**src/rtl/calc_seq_param.sv**
```systemverilog
// Sequential calculator: WIDTH-bit add/sub/and/xor, iterative shift-add multiply and
// restoring divide with a double-width result. The divider is built only when CALC_DIV_EN is defined.
module calc_seq_param #(
    parameter int WIDTH = 3
) (
    input  logic             clk,
    input  logic             rst,
    input  logic             Go,
    input  logic [2:0]       Op,
    input  logic [WIDTH-1:0] in1,
    input  logic [WIDTH-1:0] in2,
    output logic [WIDTH-1:0] out,
    output logic [WIDTH-1:0] hi,
    output logic [3:0]       CSout,
    output logic             Done,
    output logic             Err
);

    localparam int CW = $clog2(WIDTH + 1);

    typedef enum logic [3:0] {
        IDLE = 4'd0,
        LOAD = 4'd1,
        EXEC = 4'd2,
        MUL  = 4'd3,
        DIV  = 4'd4,
        DONE = 4'd5,
        ERR  = 4'd6
    } state_t;

    state_t                 state_r;
    state_t                 state_next_s;
    logic [WIDTH-1:0]       a_r;
    logic [WIDTH-1:0]       b_r;
    logic [2:0]             opr_r;
    logic [CW-1:0]          cnt_r;
    logic [2*WIDTH-1:0]     prod_r;
    logic [WIDTH-1:0]       out_r;
    logic [WIDTH-1:0]       hi_r;
    logic                   done_r;
    logic                   err_r;

    logic [WIDTH:0]         sum_s;
    logic [WIDTH:0]         dif_s;
    logic [WIDTH-1:0]       alu_out_s;
    logic [WIDTH-1:0]       alu_hi_s;
    logic [WIDTH:0]         mul_sum_s;
    logic [2*WIDTH-1:0]     mul_next_s;
`ifdef CALC_DIV_EN
    logic [WIDTH:0]         div_shift_s;
    logic                   div_ge_s;
    logic [WIDTH-1:0]       div_sub_s;
    logic [2*WIDTH-1:0]     div_next_s;
`endif

    assign out   = out_r;
    assign hi    = hi_r;
    assign CSout = state_r;
    assign Done  = done_r;
    assign Err   = err_r;

    // Next-state decode; unused codes fall back to IDLE
    always_comb begin
        state_next_s = IDLE;
        case (state_r)
            IDLE: begin
                if (Go) state_next_s = LOAD;
                else    state_next_s = IDLE;
            end
            LOAD: begin
                case (opr_r)
                    3'b000, 3'b001, 3'b010, 3'b011: state_next_s = EXEC;
                    3'b100:                         state_next_s = MUL;
`ifdef CALC_DIV_EN
                    3'b101: begin
                        if (b_r == {WIDTH{1'b0}}) state_next_s = ERR;
                        else                      state_next_s = DIV;
                    end
`endif
                    default:                        state_next_s = ERR;
                endcase
            end
            EXEC: state_next_s = DONE;
            MUL: begin
                if (cnt_r == CW'(1)) state_next_s = DONE;
                else                 state_next_s = MUL;
            end
`ifdef CALC_DIV_EN
            DIV: begin
                if (cnt_r == CW'(1)) state_next_s = DONE;
                else                 state_next_s = DIV;
            end
`endif
            DONE:    state_next_s = IDLE;
            ERR:     state_next_s = IDLE;
            default: state_next_s = IDLE;
        endcase
    end

    // Single-cycle ALU; the extra bit of sum/difference is the carry/borrow
    always_comb begin
        sum_s     = {1'b0, a_r} + {1'b0, b_r};
        dif_s     = {1'b0, a_r} - {1'b0, b_r};
        alu_out_s = {WIDTH{1'b0}};
        alu_hi_s  = {WIDTH{1'b0}};
        case (opr_r[1:0])
            2'b00: begin
                alu_out_s = sum_s[WIDTH-1:0];
                alu_hi_s  = {{(WIDTH-1){1'b0}}, sum_s[WIDTH]};
            end
            2'b01: begin
                alu_out_s = dif_s[WIDTH-1:0];
                alu_hi_s  = {{(WIDTH-1){1'b0}}, dif_s[WIDTH]};
            end
            2'b10:   alu_out_s = a_r & b_r;
            2'b11:   alu_out_s = a_r ^ b_r;
            default: alu_out_s = {WIDTH{1'b0}};
        endcase
    end

    // Shift-add step: prod_r holds {partial, multiplier}; add A on LSB, then shift right
    always_comb begin
        mul_sum_s  = {1'b0, prod_r[2*WIDTH-1:WIDTH]}
                   + (prod_r[0] ? {1'b0, a_r} : {(WIDTH+1){1'b0}});
        mul_next_s = {mul_sum_s, prod_r[WIDTH-1:1]};
    end

`ifdef CALC_DIV_EN
    // Restoring step: prod_r holds {remainder, dividend/quotient}
    always_comb begin
        div_shift_s = {prod_r[2*WIDTH-1:WIDTH], prod_r[WIDTH-1]};
        div_ge_s    = (div_shift_s >= {1'b0, b_r});
        div_sub_s   = div_shift_s[WIDTH-1:0] - b_r;
        div_next_s  = {(div_ge_s ? div_sub_s : div_shift_s[WIDTH-1:0]),
                       prod_r[WIDTH-2:0], div_ge_s};
    end
`endif

    // State, operand capture, iteration and result registers
    always_ff @(posedge clk) begin
        if (rst) begin
            state_r <= IDLE;
            a_r     <= {WIDTH{1'b0}};
            b_r     <= {WIDTH{1'b0}};
            opr_r   <= 3'b000;
            cnt_r   <= {CW{1'b0}};
            prod_r  <= {(2*WIDTH){1'b0}};
            out_r   <= {WIDTH{1'b0}};
            hi_r    <= {WIDTH{1'b0}};
            done_r  <= 1'b0;
            err_r   <= 1'b0;
        end else begin
            state_r <= state_next_s;
            done_r  <= (state_next_s == DONE) || (state_next_s == ERR);
            err_r   <= (state_next_s == ERR);
            case (state_r)
                IDLE: begin
                    if (Go) begin
                        a_r   <= in1;
                        b_r   <= in2;
                        opr_r <= Op;
                    end
                end
                LOAD: begin
                    cnt_r  <= CW'(WIDTH);
                    prod_r <= (opr_r == 3'b100) ? {{WIDTH{1'b0}}, b_r} : {{WIDTH{1'b0}}, a_r};
                    if (state_next_s == ERR) begin
                        out_r <= {WIDTH{1'b0}};
                        hi_r  <= {WIDTH{1'b0}};
                    end
                end
                EXEC: begin
                    out_r <= alu_out_s;
                    hi_r  <= alu_hi_s;
                end
                MUL: begin
                    prod_r <= mul_next_s;
                    cnt_r  <= cnt_r - CW'(1);
                    if (cnt_r == CW'(1)) begin
                        out_r <= mul_next_s[WIDTH-1:0];
                        hi_r  <= mul_next_s[2*WIDTH-1:WIDTH];
                    end
                end
`ifdef CALC_DIV_EN
                DIV: begin
                    prod_r <= div_next_s;
                    cnt_r  <= cnt_r - CW'(1);
                    if (cnt_r == CW'(1)) begin
                        out_r <= div_next_s[WIDTH-1:0];
                        hi_r  <= div_next_s[2*WIDTH-1:WIDTH];
                    end
                end
`endif
                default: begin
                    cnt_r <= cnt_r;
                end
            endcase
        end
    end

endmodule

```
**config.mk**
```make
export PLATFORM = asap7
export DESIGN_NAME = calc_seq_param
export DESIGN_NICKNAME = d
export VERILOG_FILES = /design/src/rtl/calc_seq_param.sv
export SDC_FILE = /design/constraint.sdc
export NUM_CORES = 1
export LEC_CHECK = 0
export BUFFER_PORTS_ARGS = -buffer_cell BUFx4_ASAP7_75t_R
export CAP_MARGIN = 20
export CORE_AREA = 1 1 7.6 7.8
export CORNER = WC
export CTS_CLUSTER_DIAMETER = 15
export DETAILED_ROUTE_END_ITERATION = 8
export DIE_AREA = 0 0 8.6 8.8
export HOLD_SLACK_MARGIN = 2.0
export PLACE_DENSITY = 0.85
export SLEW_MARGIN = 25
export SYNTH_ARGS = -nofsm -noshare
export SYNTH_HDL_FRONTEND = slang
export SYNTH_SLANG_ARGS = --single-unit
```
**constraint.sdc**
```tcl
# times in ps, capacitances in fF
create_clock -name clk -period 960 [get_ports clk]
set_input_delay 48 -clock clk [delete_from_list [all_inputs] [get_ports clk]]
set_output_delay 48 -clock clk [all_outputs]
set_load 1 [all_outputs]
```
Yosys cells after proc, flatten, opt, wreduce, memory -nomap -nowiden
Index checks and enable logic that the tools add are counted.
{"block": "classes", "add_sub_neg": 4, "mul": 0, "div": 0, "n_lt_le_gt_ge": 0, "eq_ne": 15, "shift": 0, "muxes": 15, "bitwise": 2, "n_reduce_logical": 9}
{"cell": "two-way mux 3 bit", "n": 6}
{"cell": "case mux 3 bit (3 select lines)", "n": 2}
{"cell": "case mux 4 bit (4 select lines)", "n": 1}
{"cell": "case mux 3 bit (4 select lines)", "n": 1}
{"cell": "case mux 6 bit (2 select lines)", "n": 1}
{"cell": "adder 3 x 3 -> 4 bit", "n": 2}
{"cell": "== test 4 x 2 -> 1 bit (second input constant)", "n": 2}
{"cell": "== test 4 x 3 -> 1 bit (second input constant)", "n": 2}
{"cell": "== test 3 x 2 -> 1 bit (second input constant)", "n": 2}
{"cell": "case mux 3 bit (2 select lines)", "n": 1}
{"cell": "== test 2 x 1 -> 1 bit (second input constant)", "n": 2}
{"cell": "== test 2 bit (second input constant)", "n": 2}
{"cell": "== test 4 x 1 -> 1 bit (second input constant)", "n": 1}
{"cell": "zero test 4 bit", "n": 1}
{"cell": "inequality test 2 bit (second input constant)", "n": 2}
{"cell": "case mux 2 bit (2 select lines)", "n": 1}
{"cell": "OR reduction 4 bit", "n": 1}
{"cell": "subtractor 3 x 3 -> 4 bit", "n": 1}
{"cell": "AND 3 bit", "n": 1}
{"cell": "== test 3 x 1 -> 1 bit (second input constant)", "n": 1}
{"cell": "== test 3 bit (second input constant)", "n": 1}
{"cell": "zero test 3 bit", "n": 1}
{"cell": "AND reduction 3 bit", "n": 1}
{"cell": "nonzero test 3 bit", "n": 1}
{"cell": "other kinds (8)", "n": 8}
{"block": "totals", "reg_bits": 29, "latch_bits": 0, "ramBits": 0, "mem_bits_ro": 0, "input_bits": 12, "wordCells": 55, "mem_count": 0}

Longest topological paths before layout
Gate-level depths: netlist of run 1.
{"block": "logic_depth", "word_depth": 7, "ltp_mapped": 8, "mapped_depth_nobuf": 8}

Worst setup path before layout of run 1
OpenSTA, ideal clock, no wires.
{"block": "synth_timing", "path_kind": "register -> register", "startpoint": "register a_r[1]", "endpoint": "register hi_r[1], in the netlist hi[1]", "setup_ps": 9.2, "t_arrival_ps": 422.8, "required_ps": 950.8, "slack_ps": 528.0, "stages_incl_launch_ff": 9, "n_path_buf": 1, "period_less_slack_ps": 432.0, "path_cell_list": "DFFHQNx1 BUFx2 OR2x2 FAx1 XOR2x2 XNOR2x2 NAND2x1 NOR2x1 OA21x2"}
{"block": "synth_between", "elab_chain_cells": 4}
{"item": "start: declaration", "line_no": "33", "rtl": "logic [WIDTH-1:0] a_r;"}
{"item": "start signal: assignment", "line_no": "143", "rtl": "a_r <= {WIDTH{1'b0}};"}
{"item": "start signal: assignment", "line_no": "159", "rtl": "a_r <= in1;"}
{"item": "two-way mux 3 bit", "line_no": "124", "rtl": "+ (prod_r[0] ? {1'b0, a_r} : {(WIDTH+1){1'b0}});"}
{"item": "adder 3 x 3 -> 4 bit", "line_no": "124"}
{"item": "two-way mux 3 bit", "line_no": "179", "rtl": "if (cnt_r == CW'(1)) begin"}
{"item": "case mux 3 bit (3 select lines)", "line_no": "156", "rtl": "case (state_r)"}
{"item": "end signal: assignment", "line_no": "169", "rtl": "hi_r <= {WIDTH{1'b0}};"}
{"item": "end signal: assignment", "line_no": "174", "rtl": "hi_r <= alu_hi_s;"}
{"item": "end signal: assignment", "line_no": "181", "rtl": "hi_r <= mul_next_s[2*WIDTH-1:WIDTH];"}
{"item": "end: declaration", "line_no": "39", "rtl": "logic [WIDTH-1:0] hi_r;"}
Every way passes these cells. The select of a mux whose other input is x is not followed.
A chain may end at the register's enable or synchronous reset.

Final worst setup path of run 1
{"block": "layout_timing", "startpoint": "register b_r[1]", "endpoint": "register out_r[1], in the netlist out[1]"}
{"block": "layout_between", "elab_chain_cells": 3}
{"item": "start: declaration", "line_no": "34", "rtl": "logic [WIDTH-1:0] b_r;"}
{"item": "start signal: assignment", "line_no": "144", "rtl": "b_r <= {WIDTH{1'b0}};"}
{"item": "start signal: assignment", "line_no": "160", "rtl": "b_r <= in2;"}
{"item": "subtractor 3 x 3 -> 4 bit, or another cell as far along", "line_no": "103", "rtl": "dif_s = {1'b0, a_r} - {1'b0, b_r};"}
{"item": "case mux 3 bit (4 select lines) *", "line_no": "106", "rtl": "case (opr_r[1:0])"}
{"item": "case mux 3 bit (3 select lines) *", "line_no": "156"}
{"item": "end signal: assignment", "line_no": "148", "rtl": "out_r <= {WIDTH{1'b0}};"}
{"item": "end signal: assignment", "line_no": "168", "rtl": "out_r <= {WIDTH{1'b0}};"}
{"item": "end signal: assignment", "line_no": "173", "rtl": "out_r <= alu_out_s;"}
{"item": "end: declaration", "line_no": "38", "rtl": "logic [WIDTH-1:0] out_r;"}
Mark *: on every way between the ends. The rest lies on a longest branch, timed or not.

==> results.json, run 1 <==
{
  "timing.rr.end": "out[1]",
  "grt_max_degree": 19,
  "status": "complete, no violations",
  "initial_core_util": 0.5940,
  "grt.total_usage": 0.06942,
  "async_reset_ff_frac": 0,
  "synth_nets": 213,
  "syn_area_um2": 25.15,
  "fin_crit_sh": 0.4690,
  "startpoint_type": "flip-flop",
  "crit_path_end_kind": "flip-flop",
  "final.setup.tns_ps": 0,
  "cts-htree-levels": 1,
  "drc_errors": 0,
  "cts_tree": "built",
  "p_total_w": 0.00006924,
  "via_per_inst": 6.414,
  "drt-pass1-iter-count": 3,
  "synth_top_area_share": 0.3130,
  "holdWs_ps": 13.30,
  "cts_buffer_depth": 2,
  "grt_pass1_vias": 1554,
  "synth.avg_cell_area_um2": 0.1270,
  "gp_congestion": 0.5047,
  "cts_setup_buffers": 0,
  "drv_cap": 0,
  "regToRegSetupSlack_ps": 510,
  "gr-total-overflow": 0,
  "place_hpwl_um": 320.2,
  "grt.busiest_layer": "M3",
  "cts_resized": 0,
  "power_density_nw_per_um2": 2542,
  "cp_top_family": "compound AO/OA/AOI/OAI gates",
  "dieWidth_um": 8.600,
  "grt_pass1_wl_um": 685,
  "routed_wl_um": 406,
  "slowest_delay_ps": 121,
  "crit_cells": 6,
  "ant_nets": 0,
  "num_rows": 24,
  "numCtsBuffers": 3,
  "die_h_um": 8.800,
  "layout-drive-gt1-share": 0.4478,
  "rsz0062_at_grt": "false",
  "max_freq_ghz": 2.221,
  "syn_inst": 198,
  "coreArea_um2": 42.34,
  "synth_top_area_cell": "DFFHQNx1",
  "hold_violations": 0,
  "ios": 24,
  "yosysWarnings": 1,
  "dp.cells": 244,
  "critPathKind": "reg2reg",
  "cts-root-buf": "BUFx2",
  "crit_path_end": "out[1]",
  "grt_use_m4": 0.02627,
  "r2r_cells": 6,
  "setup_viol": 0,
  "grt_use_m2": 0.1414,
  "p_leak_nw": 346.2,
  "num_antenna_cells": 0,
  "synth-seq-cells": 27,
  "fp.dieArea_um2": 75.68,
  "cts_sinks": 27,
  "required_ps": 1019,
  "ctsHoldBuffers": 1,
  "peakVddDrop_mv": 0.7199,
  "clk_pin_slew_worst_paths_ps": 77,
  "num_vias": 1597,
  "ys_seq_area_frac": 0.3130,
  "tightest_slew_ps": 221.5,
  "slew_headroom": 0.3078,
  "cp_slowest_cell": "DFFHQNx1",
  "finalNetCount": 217,
  "io_buffers": 22,
  "grtUsagem3": 0.1468,
  "whs_path_depth": 3,
  "path_cells": "INVx1 -> FAx1 -> AOI22x1 -> AO221x1 -> OA211x2 -> AOI211x1",
  "yosys-top-cells-count": "DFFHQNx1 (27), INVx1 (22), OA211x2 (16)",
  "drt_first_iter_violations": 56,
  "min_path_type": "in2reg",
  "wl_per_cell_um": 1.631,
  "cp_max_fo": 6,
  "yosysMostFrequentCell": "DFFHQNx1",
  "synthFlopType": "DFFHQNx1",
  "skew_ps": 9.660,
  "r2r-start": "b_r[1]",
  "critical_path_buf_inv_count": 1,
  "clock_latency_ps": 80,
  "critPathArrivalTime_ps": 509,
  "stdcell_count": 249,
  "crit_start": "b_r[1]",
  "drv_slew": 0,
  "syn_to_final_growth_pct": 8.288,
  "netlist-cell-type-count": 37,
  "period_needed_ps": 450.2,
  "synth_area_leaders": "DFFHQNx1 (31%), OA211x2 (7.4%), OA21x2 (5.3%), NAND2x1 (5.2%), BUFx2 (4.3%)"
}
## tightest hold or removal path: stages
cell	delay [ps]
BUFx2	19
BUFx4	43
AOI21x1	16
## stage by stage
stage,util,area [um2],worst slack (ps)
after CTS,0.6433,27.24,510.2
after global placement,0.6260,26.51,527.7
after detailed placement,0.6260,26.51,517.1
after floorplan,-,25.15,528.0
after global routing,0.6433,27.24,496.2
final,0.6433,27.24,509.8
## layout make-up
cell class,instances,area (um2)
fill,208,15.10
multi-input combinational,121,13.75
sequential,27,7.873
timing repair buffer,23,2.318
tap,48,1.400
inverter,25,1.196
clock buffer,4,0.6561
tie,1,0.04374
## routing by layer
layer / part of all wire / vias to the layer above / wire length (um)
M7: 0 / - / 0
M6: 0 / 0 / 0
M5: 0.025 / 0 / 10
M4: 0.067 / 14 / 27
M3: 0.53 / 71 / 214
M2: 0.38 / 863 / 154
M1: - / 649 / -
## sequential cells by signal, indices dropped and copies added (netlist names)
signal  cells
prod_r      6
a_r         3
hi          3
cnt_r       2
out         3
CSout       3
Err         1
opr_r       3
b_r         3
## where the power goes
part / internal (W) / switching, W / leakage (nW)
registers: 0.0000290 / 0.00000322 / 72.2
logic: 0.0000100 / 0.00000769 / 261
clock network: 0.0000107 / 0.00000824 / 12.7
total: 0.0000498 / 0.0000191 / 346
## worst min-delay path by stage
| stage | startpoint | end |
|---|---|---|
| after floorplan | rst | prod_r[2] |
| after global placement | out[1] | out[1] |
| after detailed placement | out[0] | out[0] |
| after CTS | rst | prod_r[2] |
| after global routing | rst | prod_r[2] |
| final | rst | prod_r[2] |
## cell usage in the layout (no fill, tap or decap), types with 7 or more instances in the layout
master and n:
DFFHQNx1 27, NAND2x1 15, OR3x1 9, INVx1 22, AND2x2 7, BUFx4 22
OA21x2 13, AO21x1 10, OA211x2 16, NOR2x1 9
## cell families after synthesis
group                      Yosys count  synth area share
AOI/OAI and AO/OA                   52            0.2406
xor gates and xnor gates             6           0.03826
adders and majority gates            5           0.03478
buffers and inverters               49            0.1386
DFF                                 27            0.3130
other                                1          0.001739
and+or+nand+nor                     58            0.2330
No activity file was read; power rests on OpenSTA's default activity.
==> inputs of run 2 (changes only) <==
--- a/config.mk
+++ b/config.mk
@@ -7,13 +7,13 @@
 export LEC_CHECK = 0
 export BUFFER_PORTS_ARGS = -buffer_cell BUFx4_ASAP7_75t_R
 export CAP_MARGIN = 20
-export CORE_AREA = 1 1 7.6 7.8
+export CORE_AREA = 1 1 7.7 7.9
 export CORNER = WC
 export CTS_CLUSTER_DIAMETER = 15
 export DETAILED_ROUTE_END_ITERATION = 8
-export DIE_AREA = 0 0 8.6 8.8
+export DIE_AREA = 0 0 8.7 8.9
 export HOLD_SLACK_MARGIN = 2.0
-export PLACE_DENSITY = 0.85
+export PLACE_DENSITY = 0.83
 export SLEW_MARGIN = 25
 export SYNTH_ARGS = -nofsm -noshare
 export SYNTH_HDL_FRONTEND = slang
==> constraint.sdc (replaced) <==
# times in ps, capacitances in fF
create_clock -name clk -period 420 [get_ports clk]
set_input_delay 21 -clock clk [delete_from_list [all_inputs] [get_ports clk]]
set_output_delay 21 -clock clk [all_outputs]
set_load 1 [all_outputs]
==> run 2 against run 1 <==
Against the previous run: utilization grew 0.94 points; global-route usage fell by 0.21 points; design area rose by 7.4%; flip-flop and latch count unchanged; combinational power rose to 2.7 times the previous value; first-iteration DRC count shrank 54%; cell count is 13% higher; fmax is 8.8% higher; largest cell class unchanged.
==> results.json, run 2 (synthesis results as in run 1) <==
{
  "cp_max_fo": 3,
  "dp.cells": 262,
  "hold_violations": 0,
  "num_rows": 25,
  "tightest_slew_ps": 163.6,
  "ios": 24,
  "io_buffers": 22,
  "min-delay-start": "in2[2]",
  "mostFrequentLayoutCell": "BUFx2",
  "cp_slowest_cell": "DFFHQNx1",
  "syn_to_final_growth_pct": 16.35,
  "peakVddDrop_mv": 1.304,
  "wl_per_cell_um": 1.420,
  "min_path_type": "in2reg",
  "p_total_w": 0.0001443,
  "die_h_um": 8.900,
  "drv_cap": 0,
  "dpl-instance-area_um2": 27.79,
  "slowest_delay_ps": 99,
  "grt.total_usage": 0.06736,
  "critPathArrivalTime_ps": 467,
  "final_cell_mix": "BUFx2 (29), DFFHQNx1 (27), INVx1 (22), BUFx4 (22), OA211x2 (16)",
  "layout-drive-gt1-share": 0.5195,
  "largest_reg_flops": 6,
  "grtUsagem3": 0.1420,
  "clock_latency_ps": 75,
  "via_per_inst": 5.968,
  "cts_sinks": 27,
  "final.setup.tns_ps": 0,
  "drv_slew": 0,
  "grt.busiest_layer": "M2",
  "crit_path_end_kind": "flip-flop",
  "grt_pass1_wl_um": 685,
  "whs_path_depth": 3,
  "numCtsBuffers": 3,
  "drc_errors": 0,
  "power_density_nw_per_um2": 4932,
  "num_vias": 1677,
  "gp_congestion": 0.4851,
  "dieWidth_um": 8.700,
  "drt_first_iter_violations": 26,
  "fp.dieArea_um2": 77.43,
  "clk_pin_slew_worst_paths_ps": 67,
  "finalNetCount": 247,
  "slew_headroom": 0.4888,
  "place_hpwl_um": 308.2,
  "r2r_cells": 8,
  "path_cells": "BUFx3 -> AND2x4 -> FAx1 -> BUFx3 -> MAJx2 -> OR4x2 -> AND3x1 -> AOI221x1",
  "gr-total-overflow": 0,
  "fin_crit_sh": 0.9858,
  "regToRegSetupSlack_ps": 6,
  "num_antenna_cells": 0,
  "required_ps": 473,
  "cts_tree": "built",
  "cts-root-buf": "BUFx2",
  "holdWs_ps": 20.38,
  "setup_viol": 0,
  "skew_ps": 7.762,
  "path_common_cell": "BUFx3",
  "routed_wl_um": 399,
  "drt-pass1-iter-count": 2,
  "startpoint_type": "flip-flop",
  "grt_max_degree": 19,
  "final_area_um2": 29.26,
  "critical_path_buf_inv_count": 2,
  "cts_buffer_depth": 2,
  "top_register": "prod_r",
  "grt_use_m4": 0.02854,
  "initial_core_util": 0.5610,
  "grt_pass1_vias": 1600,
  "cp_top_family": "simple AND/OR/NAND/NOR gates",
  "status": "complete, no violations",
  "p_leak_nw": 377.2,
  "critPathKind": "reg2reg",
  "timing.rr.end": "hi[0]",
  "period_needed_ps": 414.0,
  "grt_use_m2": 0.1425,
  "coreArea_um2": 44.83,
  "rsz0062_at_grt": "true",
  "max_freq_ghz": 2.415,
  "r2r-start": "a_r[0]",
  "hold_end": "b_r[2]",
  "cts-htree-levels": 1,
  "ant_nets": 0,
  "stdcell_count": 281,
  "crit_cells": 8
}
## run 2: cell types whose count changed in the layout (fill, tap and decap cells not counted)
| cell | previous run | this run |
|---|---|---|
| AND2x2 | 7 | 6 |
| AND2x4 | 0 | 1 |
| BUFx2 | 4 | 29 |
| BUFx24 | 1 | 0 |
| BUFx3 | 0 | 6 |
## run 2: layout make-up
class                   count  area, um2
flip-flops and latches     27      7.873
inverters                  25      1.196
clock buffers               4     0.2916
well taps                  50      1.458
tie cells                   1    0.04374
fillers                   227      15.57
multi-input cells         121      13.81
repair buffers             53      4.593
## run 2: worst max path at each step
stage | startpoint | end | slack (ps)
after detailed placement | a_r[0] | out[2] | 6
after global routing | a_r[0] | hi[0] | -5
after CTS | a_r[0] | out[2] | 0.9
after global placement | a_r[0] | out[2] | 10
after floorplan | a_r[0] | hi[1] | -2
final | a_r[0] | hi[0] | 6
## run 2: repair_timing
| action | in CTS | in global routing |
|---|---|---|
| setup buffers | 2 | 2 |
| setup endpoints to repair | 1 | 4 |
| pin swaps | 3 | 3 |
| endpoints found under the hold margin | 18 | 0 |
| resized for setup | 1 | 0 |
| hold buffers | 11 | 0 |
## run 2: power breakdown
part	switching [W]	internal, W	total (W)
sequential	0.00000416	0.0000662	0.0000705
combinational	0.0000216	0.0000275	0.0000495
clock	0.0000168	0.00000759	0.0000244
## run 2: layer usage
layer | wire length (um) | part of all wire | up-vias
M1 | - | - | 710
M2 | 155 | 0.39 | 890
M3 | 198 | 0.50 | 67
M4 | 38 | 0.095 | 10
M5 | 7 | 0.018 | 0
M6 | 0 | 0 | 0
M7 | 0 | 0 | -
## run 2: tightest hold or removal path, stage by stage
cell	delay, ps
BUFx2	23
BUFx4	37
OA211x2	47
## run 2: metrics by stage
step,util,worst slack (ps)
after CTS,0.6491,0.8934
after global placement,0.6198,10.34
after floorplan,-,-2.317
final,0.6527,5.979
after detailed placement,0.6198,5.934
after global routing,0.6527,-4.655
==> inputs of run 3 (changes only) <==
--- a/config.mk
+++ b/config.mk
@@ -14,6 +14,7 @@
 export DIE_AREA = 0 0 8.7 8.9
 export HOLD_SLACK_MARGIN = 2.0
 export PLACE_DENSITY = 0.83
+export SETUP_SLACK_MARGIN = 40.0
 export SLEW_MARGIN = 25
 export SYNTH_ARGS = -nofsm -noshare
 export SYNTH_HDL_FRONTEND = slang
==> run 3 against run 2 <==
Against the previous run: the flow now finishes with violations (hold timing); critical path depth stayed put; fmax increased by 0.77%; cell count increased by 1.1%; first-iteration DRC count is 3.8% higher; worst setup slack improved by 3.2 ps; utilization rose by 0.94 points; register-to-register slack improved by 3 ps; die area stayed put; flip-flop and latch count did not move; clock power is 2% higher; clock-buffer cell count stayed put; critical path type unchanged; largest power group unchanged.
==> results.json, run 3 (synthesis results as in run 1) <==
{
  "status": "complete, but fails checks",
  "violations": "hold timing",
  "max_freq_ghz": 2.434,
  "peakVddDrop_mv": 1.244,
  "min_path_type": "in2reg",
  "final_util": 0.6621,
  "gr-total-overflow": 0,
  "grt_pass1_wl_um": 726,
  "skew_ps": 7.466,
  "cts_tree": "built",
  "mostFrequentLayoutCell": "BUFx2",
  "cts-htree-levels": 1,
  "cts_sinks": 27,
  "slew_headroom": 0.4627,
  "dieWidth_um": 8.700,
  "grt_use_m2": 0.1410,
  "grtUsagem3": 0.1632,
  "coreArea_um2": 44.83,
  "tightest_slew_ps": 171.9,
  "cts_buffer_depth": 2,
  "holdWs_ps": -29.31,
  "via_per_inst": 6.169,
  "routed_wl_um": 433,
  "ios": 24,
  "worst_slack_ps": 9.137,
  "path_cells": "BUFx3 -> AND2x4 -> FAx1 -> BUFx3 -> MAJx2 -> OR4x2 -> AND3x1 -> AOI221x1",
  "startpoint_type": "flip-flop",
  "io_buffers": 22,
  "cp_slowest_cell": "DFFHQNx1",
  "hold_end": "prod_r[2]",
  "grt_use_m4": 0.02801,
  "power_density_nw_per_um2": 4897,
  "slowest_delay_ps": 97,
  "p_leak_nw": 390.3,
  "critPathArrivalTime_ps": 466,
  "largest_reg_flops": 6,
  "clk_pin_slew_worst_paths_ps": 68,
  "layout-drive-gt1-share": 0.5470,
  "drc_errors": 0,
  "drt-pass1-iter-count": 2,
  "final.setup.tns_ps": 0,
  "grt.total_usage": 0.07300,
  "gp_congestion": 0.4954,
  "crit_path_end_kind": "flip-flop",
  "drv_cap": 0,
  "die_h_um": 8.900,
  "required_ps": 475,
  "cts-root-buf": "BUFx2",
  "grt.busiest_layer": "M3",
  "ant_nets": 0,
  "fp.dieArea_um2": 77.43,
  "layout.area.seq_um2": 7.888,
  "grt_max_degree": 19,
  "initial_core_util": 0.5610,
  "path_common_cell": "BUFx3",
  "crit_start": "a_r[0]",
  "clock_latency_ps": 76,
  "whs_path_depth": 2,
  "timing.rr.end": "hi[0]",
  "finalNetCount": 250,
  "num_rows": 25,
  "setup_viol": 0,
  "grt_pass1_vias": 1666,
  "rsz0062_at_grt": "true",
  "ctsHoldBuffers": 10,
  "regToRegSetupSlack_ps": 9,
  "r2r_cells": 8,
  "place_ws_ps": 2.667,
  "num_vias": 1752,
  "num_antenna_cells": 0,
  "hold_violations": 8,
  "top_register": "prod_r",
  "critPathKind": "reg2reg",
  "period_needed_ps": 410.9,
  "syn_to_final_growth_pct": 18.03,
  "fillCellCount": 238,
  "min-delay-start": "rst",
  "wl_per_cell_um": 1.525,
  "multiInputGateArea_um2": 13.92,
  "numCtsBuffers": 3,
  "fin_crit_sh": 0.9782,
  "place_hpwl_um": 314.9,
  "r2r-start": "a_r[0]",
  "final_cell_mix": "BUFx2 (29), DFFHQNx1 (26), BUFx4 (22)",
  "drv_slew": 0,
  "drt_first_iter_violations": 27,
  "cp_max_fo": 3
}
-- run 3: timing repair --
| item | CTS | global route |
|---|---|---|
| setup buffers | 9 | 0 |
| gates resized for setup | 6 | 3 |
| pin swaps | 13 | 1 |
| setup endpoints to repair | 8 | 19 |
| endpoints found under the hold margin | 18 | 9 |
-- run 3: how the worst max path moves through the flow --
stage                   to  cells past startpoint
floorplan            hi[1]                      7
global placement    out[2]                      8
detailed placement  out[2]                      8
CTS                  hi[0]                      8
global route         hi[0]                      8
finish               hi[0]                      8
-- run 3: power by group --
group          internal, W  switching (W)  total [W]
combinational    0.0000275      0.0000222  0.0000500
clock           0.00000759      0.0000173  0.0000249
sequential       0.0000663     0.00000420  0.0000705
-- run 3: worst max-delay path: cells and delay by family, from the launching register on --
family | cells | cell delay [ps]
AND/OR/NAND/NOR | 3 | 126
flip-flops | 1 | 97
buffers and inverters | 2 | 75
adder cells (fa/ha/maj) | 2 | 70
AO/OA/AOI/OAI | 1 | 21
-- run 3: final cells by class --
cell class,count,area share
clock buffer,4,0.009823
tie,1,0.001473
multi-input combinational,121,0.4691
tap,50,0.04912
sequential,27,0.2657
timing repair buffer,56,0.1636
inverter,25,0.04126
-- run 3: layer usage --
| layer | wire length, um | part of all wire |
|---|---|---|
| M4 | 32 | 0.074 |
| M2 | 158 | 0.36 |
| M6 | 0 | 0 |
| M7 | 0 | 0 |
| M3 | 230 | 0.53 |
| M5 | 12 | 0.028 |
-- run 3: through the flow --
stage | total power, W | area [um2] | instances
after detailed placement | 0.0001194 | 27.70 | 261
after global placement | 0.0001189 | 27.70 | 261
after global routing | 0.0001501 | 29.68 | 284
after floorplan | 0.0001147 | 25.18 | 198
final | 0.0001454 | 29.68 | 284
after CTS | 0.0001454 | 29.64 | 284
